### config.mk
export PLATFORM = asap7
export DESIGN_NAME = regfile_write_arbiter
export DESIGN_NICKNAME = d
export VERILOG_FILES = /design/src/rtl/regfile_write_arbiter.sv
export SDC_FILE = /design/constraint.sdc
export NUM_CORES = 1
export LEC_CHECK = 0
export BUFFER_PORTS_ARGS = -buffer_cell BUFx2_ASAP7_75t_R
export CAP_MARGIN = 20
export CORE_ASPECT_RATIO = 1.2
export CORE_MARGIN = 1
export CORE_UTILIZATION = 46
export CORNER = BC
export CTS_BUF_LIST = BUFx4_ASAP7_75t_R
export DETAILED_ROUTE_END_ITERATION = 10
export GPL_TIMING_DRIVEN = 1
export PLACE_DENSITY = 0.77
export SETUP_SLACK_MARGIN = 30.0
export SYNTH_ARGS = -nofsm -noshare
export SYNTH_HDL_FRONTEND = slang
export SYNTH_SLANG_ARGS = --single-unit
### constraint.sdc
# times in ps, capacitances in fF
create_clock -name clk -period 190 [get_ports clk]
set_clock_uncertainty 5 [all_clocks]
set_input_delay 28.5 -clock clk [delete_from_list [all_inputs] [get_ports clk]]
set_output_delay 28.5 -clock clk [all_outputs]
set_load 10 [all_outputs]
### src/rtl/regfile_write_arbiter.sv
// ---------------------------------------------------------------------------
// regfile_write_arbiter
//
// Shares the single write port of the 16x16 register file among up to three
// writeback requesters using round-robin arbitration with valid/ready
// handshakes. A one-entry registered output stage drives the write port. A
// clear sequencer zeroes all 16 registers on command. With ZERO_R0=1,
// requester writes to register 0 are accepted but dropped.
//
// Ports:
//   clk        rising-edge clock
//   reset      asynchronous, active-high reset
//   req_valid  per-requester write request            [NUM_REQ]
//   req_ready  per-requester accept (one-hot grant)   [NUM_REQ]
//   req_addr   packed target registers, 4 bits each   [4*NUM_REQ]
//   req_data   packed write data, 16 bits each        [16*NUM_REQ]
//   rf_hold    stall, blocks commit of the output stage
//   clr_start  start a full-file clear (honoured in IDLE only)
//   clr_busy   clear sequence in progress
//   clr_done   one-cycle pulse as the last clear write commits
//   rf_we      register file write enable
//   rf_waddr   register file write address
//   rf_wdata   register file write data
//   rf_wsrc    source of the write: requester index, 3 = clear sequencer
// ---------------------------------------------------------------------------
module regfile_write_arbiter #(
  parameter int NUM_REQ = 3,
  parameter int ZERO_R0 = 0
) (
  input  logic                    clk,
  input  logic                    reset,
  input  logic [NUM_REQ-1:0]      req_valid,
  output logic [NUM_REQ-1:0]      req_ready,
  input  logic [4*NUM_REQ-1:0]    req_addr,
  input  logic [16*NUM_REQ-1:0]   req_data,
  input  logic                    rf_hold,
  input  logic                    clr_start,
  output logic                    clr_busy,
  output logic                    clr_done,
  output logic                    rf_we,
  output logic [3:0]              rf_waddr,
  output logic [15:0]             rf_wdata,
  output logic [1:0]              rf_wsrc
);

  localparam int DATA_W = 16;
  localparam int ADDR_W = 4;

  localparam logic [1:0] IDLE  = 2'd0;
  localparam logic [1:0] DRAIN = 2'd1;
  localparam logic [1:0] CLEAR = 2'd2;
  localparam logic [1:0] FLUSH = 2'd3;

  localparam logic [1:0] SRC_CLR = 2'd3;
  localparam logic [1:0] RR_INIT = 2'(NUM_REQ - 1);

  logic [1:0]        state;
  logic [ADDR_W-1:0] cnt;
  logic [1:0]        rr;
  logic              busy_q;

  // output stage registers
  logic              vld_p1;
  logic [ADDR_W-1:0] waddr_p1;
  logic [DATA_W-1:0] wdata_p1;
  logic [1:0]        wsrc_p1;

  logic              can_load;
  logic              arb_en;
  logic [NUM_REQ-1:0] gnt;
  logic              gnt_any;
  logic [1:0]        gnt_idx;
  logic [ADDR_W-1:0] gnt_addr;
  logic [DATA_W-1:0] gnt_data;
  logic              drop_r0;

  assign rf_we    = vld_p1 & ~rf_hold;
  assign rf_waddr = waddr_p1;
  assign rf_wdata = wdata_p1;
  assign rf_wsrc  = wsrc_p1;

  assign can_load = ~vld_p1 | rf_we;
  // clr_start wins over pending requests in the cycle it is seen
  assign arb_en   = ~reset & (state == IDLE) & ~clr_start & can_load;

  // Round-robin: first pass covers requesters above the last winner, second
  // pass wraps around to index 0 up to and including the last winner.
  always_comb begin
    gnt      = '0;
    gnt_any  = 1'b0;
    gnt_idx  = 2'd0;
    gnt_addr = '0;
    gnt_data = '0;
    if (arb_en) begin
      for (int j = 0; j < NUM_REQ; j++) begin
        if (!gnt_any && req_valid[j] && (j > int'(rr))) begin
          gnt[j]   = 1'b1;
          gnt_any  = 1'b1;
          gnt_idx  = 2'(j);
          gnt_addr = req_addr[4*j +: 4];
          gnt_data = req_data[16*j +: 16];
        end
      end
      for (int j = 0; j < NUM_REQ; j++) begin
        if (!gnt_any && req_valid[j] && (j <= int'(rr))) begin
          gnt[j]   = 1'b1;
          gnt_any  = 1'b1;
          gnt_idx  = 2'(j);
          gnt_addr = req_addr[4*j +: 4];
          gnt_data = req_data[16*j +: 16];
        end
      end
    end
  end

  assign req_ready = gnt;

  // Accepted write to R0 completes its handshake but never reaches the stage.
  assign drop_r0  = (ZERO_R0 != 0) && (gnt_addr == 4'd0);

  assign clr_busy = busy_q;
  // The final clear write is the only commit that happens while in FLUSH.
  assign clr_done = (state == FLUSH) & rf_we;

  // ---- stage p1: arbitration / clear sequencer -> output stage ----
  always_ff @(posedge clk or posedge reset) begin
    if (reset) begin
      state    <= IDLE;
      cnt      <= '0;
      rr       <= RR_INIT;
      busy_q   <= 1'b0;
      vld_p1   <= 1'b0;
      waddr_p1 <= '0;
      wdata_p1 <= '0;
      wsrc_p1  <= '0;
    end else begin
      if (rf_we) begin
        vld_p1 <= 1'b0;
      end

      if (gnt_any) begin
        rr <= gnt_idx;
      end

      case (state)
        IDLE: begin
          if (clr_start) begin
            state  <= DRAIN;
            busy_q <= 1'b1;
          end else if (gnt_any && !drop_r0) begin
            vld_p1   <= 1'b1;
            waddr_p1 <= gnt_addr;
            wdata_p1 <= gnt_data;
            wsrc_p1  <= gnt_idx;
          end
        end

        DRAIN: begin
          // waits for any in-flight requester write to leave the stage
          if (can_load) begin
            vld_p1   <= 1'b1;
            waddr_p1 <= '0;
            wdata_p1 <= '0;
            wsrc_p1  <= SRC_CLR;
            cnt      <= 4'd1;
            state    <= CLEAR;
          end
        end

        CLEAR: begin
          // cnt only advances on a load, so rf_hold never skips an address
          if (can_load) begin
            vld_p1   <= 1'b1;
            waddr_p1 <= cnt;
            wdata_p1 <= '0;
            wsrc_p1  <= SRC_CLR;
            cnt      <= cnt + 4'd1;
            if (cnt == 4'd15) begin
              state <= FLUSH;
            end
          end
        end

        FLUSH: begin
          if (rf_we) begin
            state  <= IDLE;
            busy_q <= 1'b0;
          end
        end

        default: begin
          state <= IDLE;
        end
      endcase
    end
  end

endmodule

==> impl_results.md, run 1 <==
- Status: finished, violations left
- Failing checks: setup timing
- Max-Cap Viols: 0
- Area Growth Syn to Fin: 58.17%
- Syn Area/Cell: 0.1444 sq um
- GPL Wtd Cong: 0.5442
- Static leakage power: 0.02524 uW
- Drt pass-1 iters: 4
- Post-synthesis sequential area ratio: 0.4329
- Worst setup EP type: output port
- Warnings, synthesis: 1
- Hold WC Path Type: in2async
- Largest net degree at the start of global routing: 18
- Routed WL: ~830 um
- Num rows: 31
- Overflow after GRT: 0
- Crit-path most repeated cell: BUFx6f
- Post-place instance area: 39.09 sq um
- Final core utilization: 0.7486
- Tightest Pin Transition: 42.96 ps
- WL/cell: ~2.0 um
- Crit path max fanout: 4
- Root buffer cell: BUFx4
- RSZ-0062 raised after global routing: yes
- Final setup viols: 24
- Global-route wire length before repair: between 1000 and 1500 um
- Worst-Skew Late Latency: 40 ps
- Final Cycle Share: 1.137
- Vias in the first global route: 2725
- Post-detail-place hpwl: 604.6 um
- Drt initial violations: 61
- PortBufs: 94
- Final Hold Fails: 0
- Setup ws final: -26.02 ps
- DP Worst Slack: 2.919 ps
- Final Instance Area: 44.32 sq um
- Synth top cells by count: INVx1 (36), DFFASRHQNx1 (32), AO21x1 (16), AO222x2 (16), AO32x1 (16)
- CP peak stage delay: 46 ps
- CP Data Arrival Time: 183 ps
- # diodes: 0
- CTS Hold Bufs: 0
- Top-count cell post-synth: INVx1
- Clk buf depth: 2
- Yosys top cell area share: 0.4329
- Gr usage total: 0.1012
- Pwr per Cell Area: 40040 nW/um^2
- # IOs: 95
- VDD IR-drop max: 0.01050 V
- Critical path cell sequence: AND2x4 > OA211x2 > BUFx6f > AND3x2 > BUFx6f
- Slowest CP cell: DFFASRHQNx1
- Nets: 425
- Total CTS buffers: 5
- Highest Clock Rate: approximately 4.6 GHz
- Slew Limit Fails: 0
- Antenna-violating nets left: 0
- Die area: 96.27 sq um
- Primary FF master, synth: DFFASRHQNx1
- Setup_tns: -265.7 ps
- Post-synth ARST share: 1.000
- Area leader, netlist: DFFASRHQNx1
- Leading post-synthesis cells by cell area: DFFASRHQNx1 (43%), AO222x2 (10%), AO32x1 (6.7%), INVx1 (5.6%), AO21x1 (5.0%)
- Die X: between 9 and 10 um
- #FFs+latches synth: 32
- Crit path required time: approximately 160 ps
- Tot Pwr: around 1800 uW
- Share of cells above drive strength 1: 0.5460
- Syn Std Cell Area: 28.02 sq um
- Via count: 2834
- CP Class: reg2out
- CTS Sinks: 32
- Core Area: ~59 sq um
- CTS tree: built
- Post-Syn Instances: about 190
- Startpoint types: flip-flop
- Relative slew slack: 0.8657
- Clock slew at reported path FFs: 15 ps
- Distinct cells, synth: 24
- Post-layout minimum cycle time: around 220 ps
- Die height: ~11 um
- Starting density of the core: 0.4733
- DR vias/cell: 6.732
- Htree depth: 2
- DRC errors left: 0
worst paths after layout:
check	from	slack [ps]	end	cells past startpoint
setup / recovery	state[0]	-26	req_ready[2]	5
hold / removal	reset	2	clr_busy	3
setup reg to reg	rr[1]	-12	rf_wdata[0]	8
hold reg to reg	cnt[2]	38	cnt[2]	1
max in group asynchronous	reset	148	rr[1]	3
min in group clk	rf_hold	6	vld_p1	2
critical path: cells and delay by family, from the launching register on:
family | cells | cell delay (ps)
buffers and inverters | 2 | 32
flip-flops | 1 | 46
AND/OR/NAND/NOR | 2 | 40
AO/OA/AOI/OAI | 1 | 23
layer usage:
metal  GRT usage  share of wire  wire length, um  up-vias
M3        0.2260           0.52              435      234
M2        0.1962           0.32              265     1516
M5       0.03942          0.061               51        0
M6             0              0                0        0
M1             -              -                -     1027
M7             0              0                0        -
M4       0.02903          0.098               82       57
cells by family after synthesis:
group / Yosys count / share of synthesized area
xor+xnor: 2 / 0.01145
buf+inv: 50 / 0.1056
flops: 32 / 0.4329
simple gates: 33 / 0.1061
compound gates: 76 / 0.3424
other cells: 1 / 0.001561
power by group:
group | switching (uW) | internal (uW) | total [uW]
clock network | 88.6 | 79.7 | 168
registers | 45.1 | 316 | 361
logic | 623 | 622 | 1240
through the flow:
stage	std cells	hold WS, ps
final	421	2.427
after global routing	421	2.489
after detailed placement	390	37.83
after floorplan	225	30.99
after global placement	390	37.12
after CTS	414	2.367
flip-flops by register name, summed over array words and instances (netlist names):
signal / flops
clr_busy: 1
vld_p1: 1
cnt: 4
rf_waddr: 4
rr: 2
state: 2
rf_wdata: 16
rf_wsrc: 2
layout make-up:
type / count / area (sq um)
inverter: 36 / 1.648
tap: 62 / 1.808
fill: 292 / 14.89
multi-input combinational: 113 / 13.78
tie: 32 / 1.400
sequential: 32 / 12.13
clock buffer: 6 / 0.6124
timing repair buffer: 138 / 12.82
clock inverter: 2 / 0.1312
what timing repair did:
action / CTS / global route
cloned: 2 / 3
setup buffers: 14 / 4
endpoints found under the setup margin: 35 / 37
gates resized for setup: 49 / 17
pin swaps: 16 / 21
layout by cell type (no fill, tap or decap), types with 3 or more instances in the layout:
cell type / instances
OA21x2: 6
BUFx4: 6
AO221x1: 9
OR3x1: 4
AOI21x1: 5
NAND2x1: 4
AND3x1: 7
INVx1: 34
BUFx3: 26
OA211x2: 5
BUFx12f: 5
NAND2x2: 3
BUFx6f: 19
BUFx2: 87
AO222x2: 16
AO32x1: 16
NOR2x1: 3
TIEHIx1: 32
AND2x4: 8
DFFASRHQNx1: 32
AO21x1: 14
Note: power is estimated with default switching activity, not from simulation.
==> run 2: changes to the inputs <==
--- a/config.mk
+++ b/config.mk
@@ -14,7 +14,7 @@
 export CTS_BUF_LIST = BUFx4_ASAP7_75t_R
 export DETAILED_ROUTE_END_ITERATION = 10
 export GPL_TIMING_DRIVEN = 1
-export PLACE_DENSITY = 0.77
+export PLACE_DENSITY = 0.87
 export SETUP_SLACK_MARGIN = 30.0
 export SYNTH_ARGS = -nofsm -noshare
 export SYNTH_HDL_FRONTEND = slang
==> impl_results.md, run 2 (synthesis gave the netlist of run 1 again) <==
- Tightest Pin Transition: 99.75 ps (+56.79 ps)
- Setup ws final: -30.91 ps (-4.885 ps)
- Worst setup EP type: output port
- DRC errors left: 0 (unchanged)
- CTS Sinks: 32 (unchanged)
- Antenna-violating nets left: 0 (unchanged)
- Fin cells: 422 (+0.24%)
- # diodes: 0 (unchanged)
- Max-Cap Viols: 0 (unchanged)
- Worst-Skew Late Latency: 41 ps (about the same)
- Slowest CP cell: DFFASRHQNx1
- Num rows: 31 (unchanged)
- DP Cell Count: 388 (-0.51%)
- Delay-heaviest family, CP: flip-flops
- Relative slew slack: 0.6883 (-0.1775)
- Total CTS buffers: 5 (unchanged)
- Global-route wire length before repair: 1244 um (-1.3%)
- CP bufs+invs: 2 (unchanged)
- Pwr per Cell Area: 40560 nW/um^2 (+1.3%)
- Overflow after GRT: 0 (unchanged)
- Most common cell after layout, fill and taps aside: BUFx2
- PortBufs: 94 (unchanged)
- # IOs: 95 (unchanged)
- Core Area: 59.21 sq um (unchanged)
- Critical path cell sequence: AND2x4 > OA211x2 > BUFx6f > AND3x2 > BUFx6f
- Drt initial violations: 76 (+25%)
- Max FFs per register: 16 (unchanged)
- Routed WL: 841 um (+0.84%)
- Area Growth Syn to Fin: 57.39%
- Vias in the first global route: 2686 (-1.4%)
- Share of cells above drive strength 1: 0.5528 (+0.006817)
- Crit-path most repeated cell: BUFx6f
- Startpoint types: flip-flop
- Setup_tns: -508.0 ps (-242.2 ps)
- Gr usage total: 0.1024 (+0.001239)
- Slew Limit Fails: 0 (unchanged)
- Die area: 96.27 sq um (unchanged)
- Final hold slack: 3.956 ps (+1.529 ps)
- CP Class: reg2out
- Root buffer cell: BUFx4
- Largest net degree at the start of global routing: 20 (+2)
- Final setup viols: 29 (+21%)
- Die height: 10.55 um (unchanged)
- Hold WC Path Type: in2async
- Status: finished, violations left
- Post-detail-place hpwl: 594.5 um (-1.7%)
- Failing checks: setup timing
- Crit path max fanout: 4 (unchanged)
- Commonest non-fill, non-tap cells in the layout: BUFx2 (87), INVx1 (33), DFFASRHQNx1 (32), TIEHIx1 (32), BUFx3 (27)
- Tot Pwr: 1789 uW (+0.80%)
- GPL Wtd Cong: 0.5487 (+0.83%)
- Via count: 2849 (+0.53%)
- Clock slew at reported path FFs: 16 ps (about the same)
- Clk buf depth: 2 (unchanged)
- Drt pass-1 iters: 4 (unchanged)
- VDD IR-drop max: 0.007555 V (-28%)
- DR vias/cell: 6.751 (+0.29%)
- Nets: 426 (+0.24%)
- RSZ-0062 raised after global routing: yes
- WL/cell: 1.993 um (+0.60%)
- Htree depth: 2 (unchanged)
- Post-layout minimum cycle time: 220.9 ps (+4.885 ps)
- Final Hold Fails: 0 (unchanged)
- Die X: 9.125 um (unchanged)
- CP Data Arrival Time: 187 ps (+5 ps)
- Crit path required time: 157 ps (about the same)
- Highest Clock Rate: 4.527 GHz (-2.2%)
- Starting density of the core: 0.4733 (unchanged)
- Final Cycle Share: 1.163 (+0.02571)
- CP peak stage delay: 46 ps (about the same)
- Static leakage power: 0.02525 uW (about the same)
- CTS tree: built
## run 2: changes by cell type in the layout (fill, tap and decap cells not counted)
cell and change:
INVx1 -1, NAND2x2 +1, NAND2x1 -1, BUFx4f -1
INVx2 +1, BUFx6f +3, AND2x2 +1, BUFx3 +1
BUFx12f -3
## run 2: stage by stage
stage / area (sq um) / util / setup slack, ps
6_report: 44.10 / 0.7449 / -30.91
5_1_grt: 44.10 / 0.7449 / -36.26
4_1_cts: 43.10 / 0.7279 / -29.20
3_5_place_dp: 39.03 / 0.6592 / -2.375
3_3_place_gp: 39.03 / 0.6592 / -1.229
2_1_floorplan: 29.64 / - / -9.195
## run 2: what timing repair did
item	in CTS	in global routing
hold buffers	0	0
cloned	3	0
pin swaps	23	8
gates resized for setup	48	8
setup buffers	15	8
endpoints found under the setup margin	35	37
## run 2: area by class of cell
class                      instances  area (sq um)
clock inverter                     2        0.1312
tap                               62         1.808
timing repair buffer             138         12.44
sequential                        32         12.13
fill                             294         15.10
multi-input combinational        114         13.92
inverter                          36         1.662
tie                               32         1.400
clock buffer                       6        0.6124
## run 2: power by group
part | switching [uW] | leakage, uW | internal (uW)
clock | 90.7 | 0.000538 | 79.7
sequential | 45.6 | 0.00342 | 316
combinational | 632 | 0.0213 | 625
## run 2: final timing paths
path / from / endpoint / slack, ps / cells after the start
setup / recovery: state[0] / req_ready[2] / -31 / 5
max in group asynchronous: reset / rf_wdata[6] / 119 / 3
min in group clk: rf_hold / vld_p1 / 7 / 2
setup reg to reg: state[1] / rf_waddr[1] / -22 / 8
hold reg to reg: cnt[2] / cnt[2] / 39 / 1
hold / removal: reset / rf_wdata[8] / 4 / 2
## run 2: per-layer routing
layer / track usage / up-vias / routed length (um) / part of all wire
M4: 0.03443 / 67 / 99 / 0.12
M2: 0.1960 / 1477 / 260 / 0.31
M6: 0 / 0 / 0 / 0
M7: 0 / - / 0 / 0
M5: 0.05093 / 0 / 71 / 0.084
M3: 0.2192 / 276 / 411 / 0.49
M1: - / 1029 / - / -
## run 2: worst reg2reg max path: cells and delay by family, from the launching register on
kind,cells,stage delay [ps]
flip-flops,1,46
AO/OA/AOI/OAI,2,52
AND/OR/NAND/NOR,3,54
buffers and inverters,3,41
